**src/rtl/mdu_pkg.sv**
```systemverilog
`default_nettype none
// ============================================================================
// Module   : mdu_pkg
// Brief    : Shared widths and enums for the multiply/divide unit.
// Revision : 1.0 - initial release
// ============================================================================
package mdu_pkg;

    localparam int XLEN_DEF = 32;
    localparam int ITER_DEF = 32;

    typedef enum logic [1:0] {
        OP_MULT  = 2'b00,
        OP_MULTU = 2'b01,
        OP_DIV   = 2'b10,
        OP_DIVU  = 2'b11
    } mdu_op_e;

    typedef enum logic [1:0] {
        IDLE = 2'b00,
        CALC = 2'b01,
        FIX  = 2'b10,
        DONE = 2'b11
    } mdu_state_e;

endpackage : mdu_pkg
`default_nettype wire

```
**src/rtl/mdu_core.sv**
```systemverilog
`default_nettype none
// ============================================================================
// Module   : mdu_core
// Brief    : Unsigned shift-add multiply / restoring divide step datapath.
//            Divider step compiled in only when MDU_DIV_EN is defined.
// Revision : 1.0 - initial release
// ============================================================================
module mdu_core
    import mdu_pkg::*;
#(
    parameter int XLEN = XLEN_DEF
) (
    input  logic            clk,
    input  logic            reset,
    input  logic            load_i,
    input  logic            step_i,
    input  logic            div_i,
    input  logic [XLEN-1:0] sr_i,
    input  logic [XLEN-1:0] opd_i,
    output logic [XLEN-1:0] hi_o,
    output logic [XLEN-1:0] lo_o
);

    // acc holds the running upper product / partial remainder,
    // sr holds the multiplier / dividend-into-quotient shift register.
    logic [XLEN:0]   acc_q, acc_d;
    logic [XLEN-1:0] sr_q, sr_d;
    logic [XLEN-1:0] opd_q, opd_d;
    logic [XLEN:0]   add_sum;
    logic            step_en;

    assign add_sum = sr_q[0] ? (acc_q + {1'b0, opd_q}) : acc_q;

`ifdef MDU_DIV_EN
    logic [XLEN:0]   rem_shift;
    logic [XLEN+1:0] rem_diff;

    assign rem_shift = {acc_q[XLEN-1:0], sr_q[XLEN-1]};
    assign rem_diff  = {1'b0, rem_shift} - {2'b00, opd_q};
    assign step_en   = step_i;
`else
    // A divide can never reach CALC in this build; guard anyway.
    assign step_en   = step_i & ~div_i;
`endif

    always_comb begin
        acc_d = acc_q;
        sr_d  = sr_q;
        opd_d = opd_q;
        if (load_i) begin
            acc_d = '0;
            sr_d  = sr_i;
            opd_d = opd_i;
        end else if (step_en) begin
`ifdef MDU_DIV_EN
            if (div_i) begin
                if (rem_diff[XLEN+1]) begin
                    acc_d = rem_shift;
                    sr_d  = {sr_q[XLEN-2:0], 1'b0};
                end else begin
                    acc_d = rem_diff[XLEN:0];
                    sr_d  = {sr_q[XLEN-2:0], 1'b1};
                end
            end else
`endif
            begin
                {acc_d, sr_d} = {1'b0, add_sum, sr_q[XLEN-1:1]};
            end
        end
    end

    always_ff @(posedge clk) begin
        if (reset) begin
            acc_q <= '0;
            sr_q  <= '0;
            opd_q <= '0;
        end else begin
            acc_q <= acc_d;
            sr_q  <= sr_d;
            opd_q <= opd_d;
        end
    end

    assign hi_o = acc_q[XLEN-1:0];
    assign lo_o = sr_q;

endmodule : mdu_core
`default_nettype wire

```
**src/rtl/mdu_ctrl.sv**
```systemverilog
`default_nettype none
// ============================================================================
// Module   : mdu_ctrl
// Brief    : Iterative MULT/MULTU/DIV/DIVU controller with HI/LO registers.
//            Define MDU_DIV_EN to compile in the divider.
// Revision : 1.0 - initial release
// ============================================================================
module mdu_ctrl
    import mdu_pkg::*;
#(
    parameter int XLEN = XLEN_DEF,
    parameter int ITER = ITER_DEF
) (
    input  logic            clk,
    input  logic            reset,
    input  logic            start_i,
    input  logic [1:0]      op_i,
    input  logic [XLEN-1:0] a_i,
    input  logic [XLEN-1:0] b_i,
    input  logic            hilo_rd_i,
    input  logic            flush_i,
    output logic            busy_o,
    output logic            done_o,
    output logic            err_o,
    output logic            stall_o,
    output logic [XLEN-1:0] hi_o,
    output logic [XLEN-1:0] lo_o
);

    localparam int CNT_W = $clog2(ITER + 1);
    localparam logic [CNT_W-1:0] CNT_LAST = CNT_W'(ITER - 1);

    mdu_state_e       state_q;
    mdu_op_e          op_q;
    logic             sign_a_q;
    logic             sign_b_q;
    logic [CNT_W-1:0] cnt_q;
    logic [XLEN-1:0]  hi_q;
    logic [XLEN-1:0]  lo_q;
    logic             done_q;
    logic             err_q;

    logic             signed_op;
    logic             is_div;
    logic             neg_a;
    logic             neg_b;
    logic [XLEN-1:0]  a_mag;
    logic [XLEN-1:0]  b_mag;
    logic             accept;
    logic             load;
    logic             op_q_div;
    logic [XLEN-1:0]  core_hi;
    logic [XLEN-1:0]  core_lo;
    logic [2*XLEN-1:0] prod;
    logic [XLEN-1:0]  fix_hi;
    logic [XLEN-1:0]  fix_lo;

    assign busy_o  = (state_q == CALC) || (state_q == FIX);
    assign stall_o = busy_o & (hilo_rd_i | start_i);
    assign done_o  = done_q;
    assign err_o   = err_q;
    assign hi_o    = hi_q;
    assign lo_o    = lo_q;

    assign signed_op = (op_i == OP_MULT) || (op_i == OP_DIV);
    assign is_div    = (op_i == OP_DIV) || (op_i == OP_DIVU);
    assign neg_a     = signed_op & a_i[XLEN-1];
    assign neg_b     = signed_op & b_i[XLEN-1];
    assign a_mag     = neg_a ? -a_i : a_i;
    assign b_mag     = neg_b ? -b_i : b_i;
    assign accept    = start_i & ~flush_i & ~busy_o;

`ifdef MDU_DIV_EN
    assign load = accept & (~is_div | (b_i != '0));
`else
    assign load = accept & ~is_div;
`endif

    assign op_q_div = (op_q == OP_DIV) || (op_q == OP_DIVU);

    mdu_core #(
        .XLEN (XLEN)
    ) u_core (
        .clk    (clk),
        .reset  (reset),
        .load_i (load),
        .step_i (state_q == CALC),
        .div_i  (op_q_div),
        .sr_i   (is_div ? a_mag : b_mag),
        .opd_i  (is_div ? b_mag : a_mag),
        .hi_o   (core_hi),
        .lo_o   (core_lo)
    );

    // Sign correction applied to the unsigned core result in FIX.
    always_comb begin
        prod = {core_hi, core_lo};
        if ((op_q == OP_MULT) && (sign_a_q ^ sign_b_q)) begin
            prod = -prod;
        end
        fix_hi = prod[2*XLEN-1:XLEN];
        fix_lo = prod[XLEN-1:0];
`ifdef MDU_DIV_EN
        if (op_q_div) begin
            fix_lo = ((op_q == OP_DIV) && (sign_a_q ^ sign_b_q)) ? -core_lo : core_lo;
            fix_hi = ((op_q == OP_DIV) && sign_a_q) ? -core_hi : core_hi;
        end
`endif
    end

    always_ff @(posedge clk) begin
        if (reset) begin
            state_q  <= IDLE;
            op_q     <= OP_MULT;
            sign_a_q <= 1'b0;
            sign_b_q <= 1'b0;
            cnt_q    <= '0;
            hi_q     <= '0;
            lo_q     <= '0;
            done_q   <= 1'b0;
            err_q    <= 1'b0;
        end else begin
            done_q <= 1'b0;
            err_q  <= 1'b0;
            case (state_q)
                IDLE, DONE: begin
                    if (accept) begin
                        op_q     <= mdu_op_e'(op_i);
                        sign_a_q <= neg_a;
                        sign_b_q <= neg_b;
                        cnt_q    <= '0;
                        if (load) begin
                            state_q <= CALC;
                        end else begin
                            // Divide-by-zero, or divide with the divider absent.
                            state_q <= DONE;
                            done_q  <= 1'b1;
                            err_q   <= 1'b1;
`ifdef MDU_DIV_EN
                            hi_q    <= a_i;
                            lo_q    <= '1;
`endif
                        end
                    end else begin
                        state_q <= IDLE;
                    end
                end
                CALC: begin
                    if (flush_i) begin
                        state_q <= IDLE;
                    end else if (cnt_q == CNT_LAST) begin
                        state_q <= FIX;
                    end else begin
                        cnt_q <= cnt_q + CNT_W'(1);
                    end
                end
                FIX: begin
                    if (flush_i) begin
                        state_q <= IDLE;
                    end else begin
                        hi_q    <= fix_hi;
                        lo_q    <= fix_lo;
                        done_q  <= 1'b1;
                        state_q <= DONE;
                    end
                end
            endcase
        end
    end

endmodule : mdu_ctrl
`default_nettype wire
```
**config.mk**
```make
export PLATFORM = ihp-sg13g2
export DESIGN_NAME = mdu_ctrl
export DESIGN_NICKNAME = d
export VERILOG_FILES = /design/src/rtl/mdu_pkg.sv /design/src/rtl/mdu_core.sv /design/src/rtl/mdu_ctrl.sv
export SDC_FILE = /design/constraint.sdc
export NUM_CORES = 1
export LEC_CHECK = 0
export BUFFER_PORTS_ARGS = -buffer_cell sg13g2_buf_1
export CAP_MARGIN = 10
export CORE_MARGIN = 22
export CORE_UTILIZATION = 32
export CTS_BUF_LIST = sg13g2_buf_8
export DETAILED_ROUTE_END_ITERATION = 7
export SLEW_MARGIN = 20
export SYNTH_ARGS = -nofsm -noshare
export SYNTH_HDL_FRONTEND = slang
export SYNTH_SLANG_ARGS = --single-unit
```
**constraint.sdc**
```tcl
create_clock -name clk -period 2.9 [get_ports clk]
set_clock_uncertainty 0.05 [all_clocks]
set_input_delay 0.435 -clock clk [delete_from_list [all_inputs] [get_ports clk]]
set_output_delay 0.435 -clock clk [all_outputs]
set_load 0.005 [all_outputs]
```
# Yosys cells after proc, flatten, opt, wreduce, memory -nomap -nowiden
# Cells that the tools add are included.
[word_totals]
ff_bits = 174
input_bits = 71
output_inout_bits = 68
[classes]
n_addsub = 5
eq_ne = 12
n_mux = 22
bitwise = 14
reduce_logical = 16
[op_table]
columns = ["cell", "n"]
rows = [
  ["$mux W32", 6],
  ["$mux W64", 1],
  ["$neg A32 Y32", 2],
  ["$neg A64 Y64", 1],
  ["$add A32 B32 Y33", 1],
  ["$mux W33", 1],
  ["$mux W6", 3],
  ["$eq A2 B2 Y1 const B", 6],
  ["$pmux W6 S2", 1],
  ["$mux W2", 5],
  ["$and A1 B1 Y1", 7],
  ["$add A6 B1 Y6 const B", 1],
  ["$eq A6 B5 Y1 const B", 1],
  ["$logic_not A2 Y1", 3],
  ["$ne A2 B2 Y1 const B", 3],
  ["$pmux W2 S3", 1],
  ["$reduce_or A2 Y1", 3],
  ["$not A1 Y1", 5],
  ["$logic_or A1 B1 Y1", 4],
  ["$reduce_and A2 Y1", 2],
  ["$reduce_and A4 Y1", 1],
  ["$reduce_bool A2 Y1", 2],
  ["$mux W1", 3],
  ["$ne A3 B3 Y1 const B", 1],
  ["5 further kinds", 5],
]

# Logic depth before layout (Yosys ltp)
# Gate-level depths: netlist of run 1.
[depth]
ltp_word = 8
depth_mapped = 15

# By module
# A second synthesis of run 1 with hierarchy kept.
[hier_totals]
cells_unflattened = 1802
hier_area_um2 = 24479.1
[by_module_without_submodules]
columns = ["module", "n_inst", "cells_per_inst", "area_per_inst_um2", "seq_area_each_um2"]
rows = [
  ["mdu_ctrl", 1, 894, 12264.9, 3821.1],
  ["mdu_core", 1, 908, 12214.2, 4702.9],
]

# Worst setup path before layout of run 1
# No wires, ideal clock.
[synth_path]
path_type = "input -> register"
start = "input port b_i[1]"
end = "register u_core.sr_q[30] (netlist: u_core.lo_o[30])"
setup_time_ps = 124
arrival_ps = 2197
setup_slack_ps = 529
path_stages = 13
n_path_buf = 1
path_cell_list = "or4_1 -> nor4_2 -> and4_1 -> nand3_1 -> or4_1 -> buf_1 -> nor4_1 -> nor2b_1 -> nand3b_1 -> nor2_1 -> nor2_1 -> xnor2_1 -> a21oi_1"
[synth_via]
elab_chain_cells = 4
[synth_lines]
columns = ["item", "line_no", "text"]
rows = [
  ["start: declaration", "mdu_ctrl.sv:19", "input logic [XLEN-1:0] b_i,"],
  ["$neg A32 Y32", "mdu_ctrl.sv:70", "assign b_mag = neg_b ? -b_i : b_i;"],
  ["$mux W32", "mdu_ctrl.sv:70", ""],
  ["$mux W32", "mdu_ctrl.sv:89", ".sr_i (is_div ? a_mag : b_mag),"],
  ["$mux W32", "mdu_core.sv:50", "if (load_i) begin"],
  ["end signal: assignment", "mdu_core.sv:79", "sr_q <= sr_d;"],
  ["end: declaration", "mdu_core.sv:27", "logic [XLEN-1:0] sr_q, sr_d;"],
]
# Every way passes these cells.
# A chain may end at the register's enable or synchronous reset.

# Worst setup path after layout of run 1
[layout_path]
start = "register u_core.sr_q[1] (netlist: u_core.lo_o[1])"
end = "register hi_q[14] (netlist: hi_o[14])"
[layout_via]
elab_chain_cells = 2
[layout_lines]
columns = ["item", "line_no", "text"]
rows = [
  ["$neg A64 Y64", "mdu_ctrl.sv:99", "prod = -prod;"],
  ["$mux W64", "mdu_ctrl.sv:98", "if ((op_q == OP_MULT) && (sign_a_q ^ sign_b_q)) begin"],
  ["end signal: assignment", "mdu_ctrl.sv:161", "hi_q <= fix_hi;"],
  ["end: declaration", "mdu_ctrl.sv:38", "logic [XLEN-1:0] hi_q;"],
]
# Every way passes these cells.

==> results of run 1 <==
## metrics by stage
step,area (um^2),hold slack [ps]
2_1_floorplan,23400,205
3_3_place_gp,24200,216
3_5_place_dp,24200,217
4_1_cts,25400,227
5_1_grt,25400,240
6_report,25400,229
## how the worst max path moves through the flow
stage	end	depth (start not counted)	slack [ps]	from
finish	hi_o[14]	12	390	u_core.lo_o[1]
global route	u_core.acc_q[30]	12	190	u_core.opd_q[1]
CTS	hi_o[14]	12	410	u_core.lo_o[1]
detailed placement	u_core.opd_q[31]	12	120	a_i[0]
global placement	u_core.lo_o[30]	13	240	b_i[1]
floorplan	u_core.lo_o[30]	13	530	b_i[1]
## cells by family after synthesis
kind of cell | after synthesis
simple gates | 740
compound gates | 341
buf+inv | 224
xor+xnor | 176
flops | 174
mux | 6
other cells | 1
## cell type report
class | count | area [um^2] | area share
tie | 174 | 1260 | 0.0497
multi-input combinational | 1263 | 12100 | 0.475
inverter | 65 | 354 | 0.0139
sequential | 174 | 8520 | 0.335
clock buffer | 49 | 1160 | 0.0455
clock inverter | 14 | 76.2 | 0.00300
timing repair buffer | 272 | 1980 | 0.0779
## sequential cells by signal, summed over array words and instances, names as in the netlist
name	count
u_core.lo_o	32
state_q	2
op_q	2
sign_b_q	1
hi_o	32
done_o	1
err_o	1
lo_o	32
sign_a_q	1
u_core.opd_q	32
u_core.acc_q	32
cnt_q	6
## where the power goes
| group | switching (W) | total (W) | internal (W) |
|---|---|---|---|
| registers | 0.0000778 | 0.00345 | 0.00338 |
| clock network | 0.000752 | 0.00201 | 0.00125 |
| logic | 0.000432 | 0.000679 | 0.000246 |
| total | 0.00126 | 0.00614 | 0.00487 |
## worst max-delay path, stage by stage (launching register included)
cell,delay (ps)
dfrbpq_1,230
nor4_2,190
nand4_1,200
nor4_2,170
and4_1,280
nand4_1,290
nor3_2,150
and2_1,220
nand2_2,130
nor3_2,160
a21oi_1,120
xnor2_1,110
o21ai_1,80
## cells in the final DEF, fill, tap and decap left out, types with 11 or more instances in the layout
cell type,instances
a21oi_1,177
a22oi_1,11
and2_1,19
buf_1,269
buf_8,49
dfrbpq_1,174
inv_1,79
nand2_1,176
nand2b_1,16
nand3_1,27
nand4_1,17
nor2_1,267
nor2b_1,14
nor3_1,115
nor4_1,18
o21ai_1,137
or2_1,24
tiehi,174
xnor2_1,118
xor2_1,58
## routing by layer
layer / vias up / part of all wire / global-route usage
Metal1: 6152 / - / -
Metal5: - / 0.00092 / 0
Metal3: 288 / 0.50 / 0.130
Metal4: 6 / 0.027 / 0.000501
Metal2: 5197 / 0.47 / 0.158
==> results.sh, run 1 <==
export IMPL_syn2layout_area_growth_pct=14.7
export IMPL_hp_start="hi_o[24]"
export IMPL_postCtsSetupRepairBufs=0
export IMPL_drive_gt1_frac=0.0303
export IMPL_cts_made_buffers=49
export IMPL_grt_first_pass_wirelength_um=78700
export IMPL_grt_ovfl_total=0
export IMPL_viasPerCell=5.79
export IMPL_min_to="hi_o[24]"
export IMPL_tapCellCount=0
export IMPL_drv_fanout=1
export IMPL_rr_worst_depth=12
export IMPL_cts_sinks=174
export IMPL_p_per_area_nw_per_um2=241
export IMPL_required_ps=3030
export IMPL_cp_arrival_ps=2640
export IMPL_ys_types=33
export IMPL_fin_nets=2070
export IMPL_grt_max_degree=17
export IMPL_antenna_found_initial=0
export IMPL_clkLatencyLatePin_ps=320
export IMPL_status="finished, violations left"
export IMPL_synthSimpleGateAreaFrac=0.281
export IMPL_pre_cts_ws_ps=118
export IMPL_clock_path_buffers=3
export IMPL_dp_hpwl_um=42900
export IMPL_ys_top_cells_by_area="dfrbpq_1 38%, nor2_1 8.7%, xnor2_1 7.7%, a21oi_1 7.2%, nand2_1 5.8%"
export IMPL_track_usage=0.0714
export IMPL_avgRoutedWirePerCell_um=25.8
export IMPL_htree_levels=5
export IMPL_synthMuxAreaShare=0.00491
export IMPL_wl_metal2_um=24500
export IMPL_synth_largest_area_cell="dfrbpq_1"
export IMPL_hold_path_class="reg -> reg"
export IMPL_drt_iter0_markers=596
export IMPL_fin_crit_ps=2510
export IMPL_clk_pin_slew_ps=30
export IMPL_num_rows=69
export IMPL_dp_cells=1948
export IMPL_power_leakage_nw=2780
export IMPL_drc=0
export IMPL_fp_dieW_um=307
export IMPL_metal4_length_um=1400
export IMPL_ctsResizeCount=0
export IMPL_synth_comb_area_leader="simple AND/OR/NAND/NOR gates"
export IMPL_maxCapViolCount=0
export IMPL_vias=11643
export IMPL_totalWireLength_um=51900
export IMPL_hold_viol=0
export IMPL_yosys_warnings=1
export IMPL_start_kind="register"
export IMPL_tightest_slew_ps=517
export IMPL_hold_path_depth=2
export IMPL_synth_commonest_cells="267 x nor2_1, 177 x a21oi_1, 176 x nand2_1, 174 x dfrbpq_1, 152 x buf_1"
export IMPL_start_util=0.323
export IMPL_crit_path_end_kind="register"
export IMPL_rsz0062_at_grt="no"
export IMPL_avgSynthCellArea_um2=13.3
export IMPL_slew_headroom=0.794
export IMPL_path_max_fanout=7
export IMPL_ff2ff_setup_slack_ps=390
export IMPL_antennaDiodeCount=0
export IMPL_final_util=0.371
export IMPL_stdcell_count=2011
export IMPL_yosys_area_top_type_share=0.384
export IMPL_fill_cells=4475
export IMPL_ios=139
export IMPL_final_antenna_net_count=0
export IMPL_hold_buffers=0
export IMPL_cts_tree="done"
export IMPL_ys_seq_area_frac=0.384
export IMPL_final_period_utilization=0.865
export IMPL_fp_coreArea_um2=68600
export IMPL_die_h_um=307
export IMPL_ir_drop_mv=3.34
export IMPL_setup_ws_ps=393
export IMPL_die_area_um2=94400
export IMPL_synth_area_um2=22200
export IMPL_wl_metal3_um=26000
export IMPL_r2r_start="u_core.lo_o[1]"
export IMPL_yosys_most_used_dff="dfrbpq_1"
export IMPL_violations="fanout limit"
export IMPL_cts_root_buf="buf_8"
export IMPL_power_w=0.00614
export IMPL_fin_tns_setup_ps=0
export IMPL_grt_pass1_vias=11659
export IMPL_place_congestion=0.507
export IMPL_critPathKind="reg -> reg"
export IMPL_setup_viol=0
export IMPL_synth_most_common_cell="nor2_1"
export IMPL_synthXorXnorAreaFrac=0.115
export IMPL_ys_ff_latch=174
export IMPL_r2r_end="hi_o[14]"
export IMPL_drt_pass1_iterations=6
export IMPL_max_freq_ghz=0.399
export IMPL_numPortBuffers=138
export IMPL_maxSlewViolCount=0
export IMPL_synth_compound_area_share=0.144
export IMPL_netlist_instances=1662
Power figures use the tool's default switching activity.
==> inputs of run 2 (changes only) <==
--- a/config.mk
+++ b/config.mk
@@ -9,7 +9,6 @@
 export CAP_MARGIN = 10
 export CORE_MARGIN = 22
 export CORE_UTILIZATION = 32
-export CTS_BUF_LIST = sg13g2_buf_8
 export DETAILED_ROUTE_END_ITERATION = 7
 export SLEW_MARGIN = 20
 export SYNTH_ARGS = -nofsm -noshare
==> results.sh, run 2 (synthesized netlist as in run 1, its figures left out) <==
export IMPL_grt_max_degree=17
export IMPL_slew_headroom=0.789
export IMPL_ir_drop_mv=3.33
export IMPL_track_usage=0.0716
export IMPL_fill_cells=4442
export IMPL_clock_path_buffers=3
export IMPL_fin_area_um2=25800
export IMPL_clk_pin_slew_ps=30
export IMPL_path_max_fanout=7
export IMPL_postCtsSetupRepairBufs=0
export IMPL_switching_share=0.202
export IMPL_pwr_share_seq=0.523
export IMPL_p_per_area_nw_per_um2=256
export IMPL_violations="fanout limit"
export IMPL_metal4_length_um=1810
export IMPL_num_rows=69
export IMPL_drv_fanout=1
export IMPL_vias=11669
export IMPL_fp_dieW_um=307
export IMPL_grt_pass1_vias=11704
export IMPL_hold_viol=0
export IMPL_dp_hpwl_um=42900
export IMPL_critPathKind="reg -> reg"
export IMPL_hold_buffers=0
export IMPL_antennaDiodeCount=0
export IMPL_htree_levels=5
export IMPL_crit_slowest_cell="nand4_1"
export IMPL_p_comb_frac=0.103
export IMPL_dp_cells=1948
export IMPL_setup_viol=0
export IMPL_power_leakage_nw=2770
export IMPL_tightest_slew_ps=528
export IMPL_die_area_um2=94400
export IMPL_worst_hold_slack_ps=221
export IMPL_drt_pass1_iterations=5
export IMPL_place_area_um2=24200
export IMPL_syn2layout_area_growth_pct=16.2
export IMPL_status="finished, violations left"
export IMPL_p_sw_w=0.00133
export IMPL_tapCellCount=0
export IMPL_cts_sinks=174
export IMPL_fp_coreArea_um2=68600
export IMPL_maxSlewViolCount=0
export IMPL_cp_cell_sequence="nor4_2 -> nand4_1 -> nor4_2 -> and4_1 -> nand4_1 -> nor3_2 -> and2_1 -> nand2_2 -> nor3_2 -> a21oi_1 -> xnor2_1 -> o21ai_1"
export IMPL_ctsResizeCount=0
export IMPL_drt_iter0_markers=597
export IMPL_cts_root_buf="buf_8"
export IMPL_fin_nets=2070
export IMPL_start_util=0.323
export IMPL_numPortBuffers=138
export IMPL_final_antenna_net_count=0
export IMPL_ios=139
export IMPL_maxCapViolCount=0
export IMPL_viasPerCell=5.80
export IMPL_grt_first_pass_wirelength_um=78900
export IMPL_max_freq_ghz=0.397
export IMPL_wl_metal2_um=24200
export IMPL_stdcell_count=2011
export IMPL_wl_metal3_um=26000
export IMPL_die_h_um=307
export IMPL_totalWireLength_um=52100
export IMPL_crit_path_end_kind="register"
export IMPL_layout_common_cells="269 x buf_1, 267 x nor2_1, 177 x a21oi_1"
export IMPL_slowest_delay_ps=290
export IMPL_place_congestion=0.507
export IMPL_start_kind="register"
export IMPL_cp_arrival_ps=2720
export IMPL_final_common_cell="buf_1"
export IMPL_drc=0
export IMPL_clkLatencyLatePin_ps=380
export IMPL_antenna_found_initial=0
export IMPL_cts_made_buffers=49
export IMPL_cts_tree="done"
export IMPL_grt_ovfl_total=0
export IMPL_avgRoutedWirePerCell_um=25.9
export IMPL_fin_crit_ps=2520
export IMPL_required_ps=3100
export IMPL_final_period_utilization=0.870
export IMPL_fin_tns_setup_ps=0
export IMPL_rsz0062_at_grt="no"
export IMPL_power_w=0.00661
export IMPL_internal_power_w=0.00527
export IMPL_drive_gt1_frac=0.0303
export IMPL_hold_path_class="in -> reg"
export IMPL_clkPwrFrac=0.375
-- run 2: power by group through the flow --
stage | sequential (W) | clock (W) | combinational, W
2_1_floorplan | 0.00343 | 0 | 0.000522
3_3_place_gp | 0.00348 | 0 | 0.000658
3_5_place_dp | 0.00348 | 0 | 0.000672
4_1_cts | 0.00345 | 0.00251 | 0.000676
5_1_grt | 0.00346 | 0.00261 | 0.000763
6_report | 0.00345 | 0.00248 | 0.000679
-- run 2: metal layers --
layer / vias to the layer above / part of all wire / track usage
Metal1: 6153 / - / -
Metal2: 5198 / 0.46 / 0.156
Metal3: 306 / 0.50 / 0.131
Metal4: 12 / 0.035 / 0.00182
Metal5: - / 0.00042 / 0
-- run 2: critical path: cells and delay by family, from the launching register on --
kind            cells  cell delay (ps)
simple gates        9             1800
flops               1              240
compound gates      2              200
xor+xnor            1              110
-- run 2: path summary, 6_finish.rpt --
path	start	depth (start not counted)	slack (ps)	endpoint
max	u_core.lo_o[1]	12	380	hi_o[14]
min	a_i[31]	3	220	u_core.opd_q[31]
max reg2reg	u_core.lo_o[1]	12	380	hi_o[14]
min reg2reg	hi_o[30]	2	230	hi_o[30]
-- run 2: cell type report --
class                      count  area (um^2)  area share
clock buffer                  49         1500      0.0584
clock inverter                14         76.2     0.00296
inverter                      65          354      0.0137
multi-input combinational   1263        12100       0.468
sequential                   174         8520       0.331
tie                          174         1260      0.0490
timing repair buffer         272         1980      0.0768
-- run 2: stage by stage --
step                      worst slack [ps]   util
after floorplan                        529      -
after global placement                 236  0.353
after detailed placement               118  0.353
after CTS                              411  0.376
after global routing                   196  0.376
final                                  378  0.376
==> inputs of run 3 (changes only) <==
--- a/config.mk
+++ b/config.mk
@@ -5,11 +5,13 @@
 export SDC_FILE = /design/constraint.sdc
 export NUM_CORES = 1
 export LEC_CHECK = 0
+export ABC_AREA = 1
 export BUFFER_PORTS_ARGS = -buffer_cell sg13g2_buf_1
 export CAP_MARGIN = 10
 export CORE_MARGIN = 22
 export CORE_UTILIZATION = 32
 export DETAILED_ROUTE_END_ITERATION = 7
+export PLACE_DENSITY = 0.55
 export SLEW_MARGIN = 20
 export SYNTH_ARGS = -nofsm -noshare
 export SYNTH_HDL_FRONTEND = slang
==> results.sh, run 3 <==
export IMPL_drv_fanout=1
export IMPL_clkLatencyLatePin_ps=380
export IMPL_final_common_cell="buf_1"
export IMPL_tightest_slew_ps=448
export IMPL_drive_gt1_frac=0.108
export IMPL_power_leakage_nw=2300
export IMPL_clock_path_buffers=3
export IMPL_ys_types=32
export IMPL_fp_dieW_um=296
export IMPL_hold_path_depth=3
export IMPL_ys_seq_area_frac=0.420
export IMPL_multiInputGateArea_um2=10400
export IMPL_layout_common_cells="593 x buf_1, 219 x nand2_1, 212 x a21oi_1"
export IMPL_hp_start="a_i[31]"
export IMPL_start_util=0.323
export IMPL_critPathKind="reg -> reg"
export IMPL_r2r_start="u_core.lo_o[3]"
export IMPL_regArea_um2=8530
export IMPL_maxSlewViolCount=0
export IMPL_antenna_found_initial=0
export IMPL_drt_iter0_markers=636
export IMPL_required_ps=3110
export IMPL_dp_hpwl_um=38500
export IMPL_place_area_um2=23700
export IMPL_clk_pin_slew_ps=30
export IMPL_crit_path_end_kind="register"
export IMPL_synth_commonest_cells="269 x nand2_1, 224 x a21oi_1, 177 x inv_1, 174 x dfrbpq_1, 159 x o21ai_1"
export IMPL_fill_cells=3968
export IMPL_syn2layout_area_growth_pct=36.5
export IMPL_ys_top_cells_by_area="dfrbpq_1 42%, a21oi_1 10%, nand2_1 9.6%, o21ai_1 7.1%, xnor2_1 6.2%"
export IMPL_avgRoutedWirePerCell_um=22.8
export IMPL_crit_top_cell="nand2_2"
export IMPL_grt_first_pass_wirelength_um=79600
export IMPL_ys_ff_latch=174
export IMPL_num_rows=66
export IMPL_rr_worst_depth=39
export IMPL_fin_nets=2360
export IMPL_htree_levels=5
export IMPL_place_congestion=0.544
export IMPL_slew_headroom=0.821
export IMPL_cts_sinks=174
export IMPL_cts_root_buf="buf_8"
export IMPL_yosys_warnings=1
export IMPL_grt_max_degree=17
export IMPL_fin_crit_ps=3570
export IMPL_violations="fanout limit, setup timing"
export IMPL_max_freq_ghz=0.280
export IMPL_slowest_delay_ps=180
export IMPL_die_h_um=296
export IMPL_cts_tree="done"
export IMPL_netlist_instances=1530
export IMPL_fp_coreArea_um2=62700
export IMPL_final_antenna_net_count=0
export IMPL_vias=12019
export IMPL_hold_path_class="in -> reg"
export IMPL_grt_ovfl_total=0
export IMPL_tapCellCount=0
export IMPL_min_to="u_core.opd_q[31]"
export IMPL_path_max_fanout=5
export IMPL_yosys_most_used_dff="dfrbpq_1"
export IMPL_ir_drop_mv=6.31
export IMPL_synth_area_um2=20300
export IMPL_ff2ff_setup_slack_ps=-670
export IMPL_hold_viol=0
export IMPL_die_area_um2=87500
export IMPL_cts_made_buffers=49
export IMPL_grt_pass1_vias=12010
export IMPL_drt_pass1_iterations=5
export IMPL_crit_slowest_cell="dfrbpq_1"
export IMPL_antennaDiodeCount=0
export IMPL_synth_largest_area_cell="dfrbpq_1"
export IMPL_fin_area_um2=27700
export IMPL_p_per_area_nw_per_um2=247
export IMPL_viasPerCell=5.22
export IMPL_final_period_utilization=1.23
export IMPL_setup_viol=40
export IMPL_worst_hold_slack_ps=200
export IMPL_avgSynthCellArea_um2=13.3
export IMPL_totalWireLength_um=52500
export IMPL_track_usage=0.0767
export IMPL_rsz0062_at_grt="yes"
export IMPL_yosys_area_top_type_share=0.420
export IMPL_cp_arrival_ps=3770
export IMPL_numPortBuffers=138
export IMPL_hold_buffers=0
export IMPL_maxCapViolCount=0
export IMPL_start_kind="register"
export IMPL_setup_ws_ps=-666
export IMPL_drc=0
export IMPL_ios=139
export IMPL_synth_most_common_cell="nand2_1"
export IMPL_r2r_end="hi_o[27]"
export IMPL_status="finished, violations left"
[run 3: cells by family (layout without fill, tap and decap cells)]
group | count (synthesis) | count (layout) | synth area share
XOR/XNOR | 119 | 119 | 0.0851
flip-flops | 174 | 174 | 0.420
buffers and inverters | 273 | 871 | 0.0863
other | 1 | 174 | 0.000358
AND/OR/NAND/NOR | 543 | 543 | 0.216
AO/OA/AOI/OAI | 420 | 420 | 0.192
[run 3: cell type report]
cell class | count | share of cell area
Clock inverter | 14 | 0.00275
Multi-Input combinational cell | 1082 | 0.376
Timing Repair Buffer | 625 | 0.173
Tie cell | 174 | 0.0456
Inverter | 183 | 0.0403
Sequential cell | 174 | 0.308
Clock buffer | 49 | 0.0543
[run 3: worst max-delay path by stage]
stage                   start  endpoint  slack (ps)  cells after the start
6_report       u_core.lo_o[3]  hi_o[27]        -670                     39
3_3_place_gp   u_core.lo_o[3]  hi_o[31]        -420                     35
3_5_place_dp   u_core.lo_o[3]  hi_o[31]        -480                     35
2_1_floorplan  u_core.lo_o[0]  hi_o[27]        -200                     38
4_1_cts        u_core.lo_o[3]   hi_o[6]        -460                     40
5_1_grt        u_core.lo_o[3]  hi_o[31]        -980                     37
[run 3: critical path: cells and delay by family (launching register included)]
family | cells | cell delay (ps)
simple gates | 34 | 2890
flops | 1 | 180
buf+inv | 5 | 330
[run 3: repair_timing]
| item | CTS | global route |
|---|---|---|
| setup buffers | 188 | 164 |
| endpoints found under the setup margin | 29 | 59 |
| resized for setup | 20 | 118 |
| pin swaps | 11 | 73 |
[run 3: metrics by stage]
stage / setup TNS, ps / instances / setup WS, ps / util / power, W
finish: -13790 / 2301 / -666 / 0.441 / 0.00685
global route: -26770 / 2301 / -975 / 0.441 / 0.00713
CTS: -11070 / 2236 / -457 / 0.426 / 0.00690
detailed placement: -11770 / 1989 / -480 / 0.378 / 0.00416
global placement: -9810 / 1989 / -422 / 0.378 / 0.00415
floorplan: -1640 / 1703 / -198 / - / 0.00387
[run 3: power by group]
| part | internal, W | total, W | switching [W] |
|---|---|---|---|
| clock network | 0.00165 | 0.00250 | 0.000847 |
| registers | 0.00336 | 0.00340 | 0.0000404 |
| logic | 0.000401 | 0.000947 | 0.000546 |
[run 3: layer usage]
metal / vias to the layer above / routed length, um / global-route usage
Metal5: - / 0 / 0
Metal4: 0 / 1540 / 0.00234
Metal3: 241 / 23200 / 0.125
Metal2: 5311 / 27700 / 0.185
Metal1: 6467 / - / -
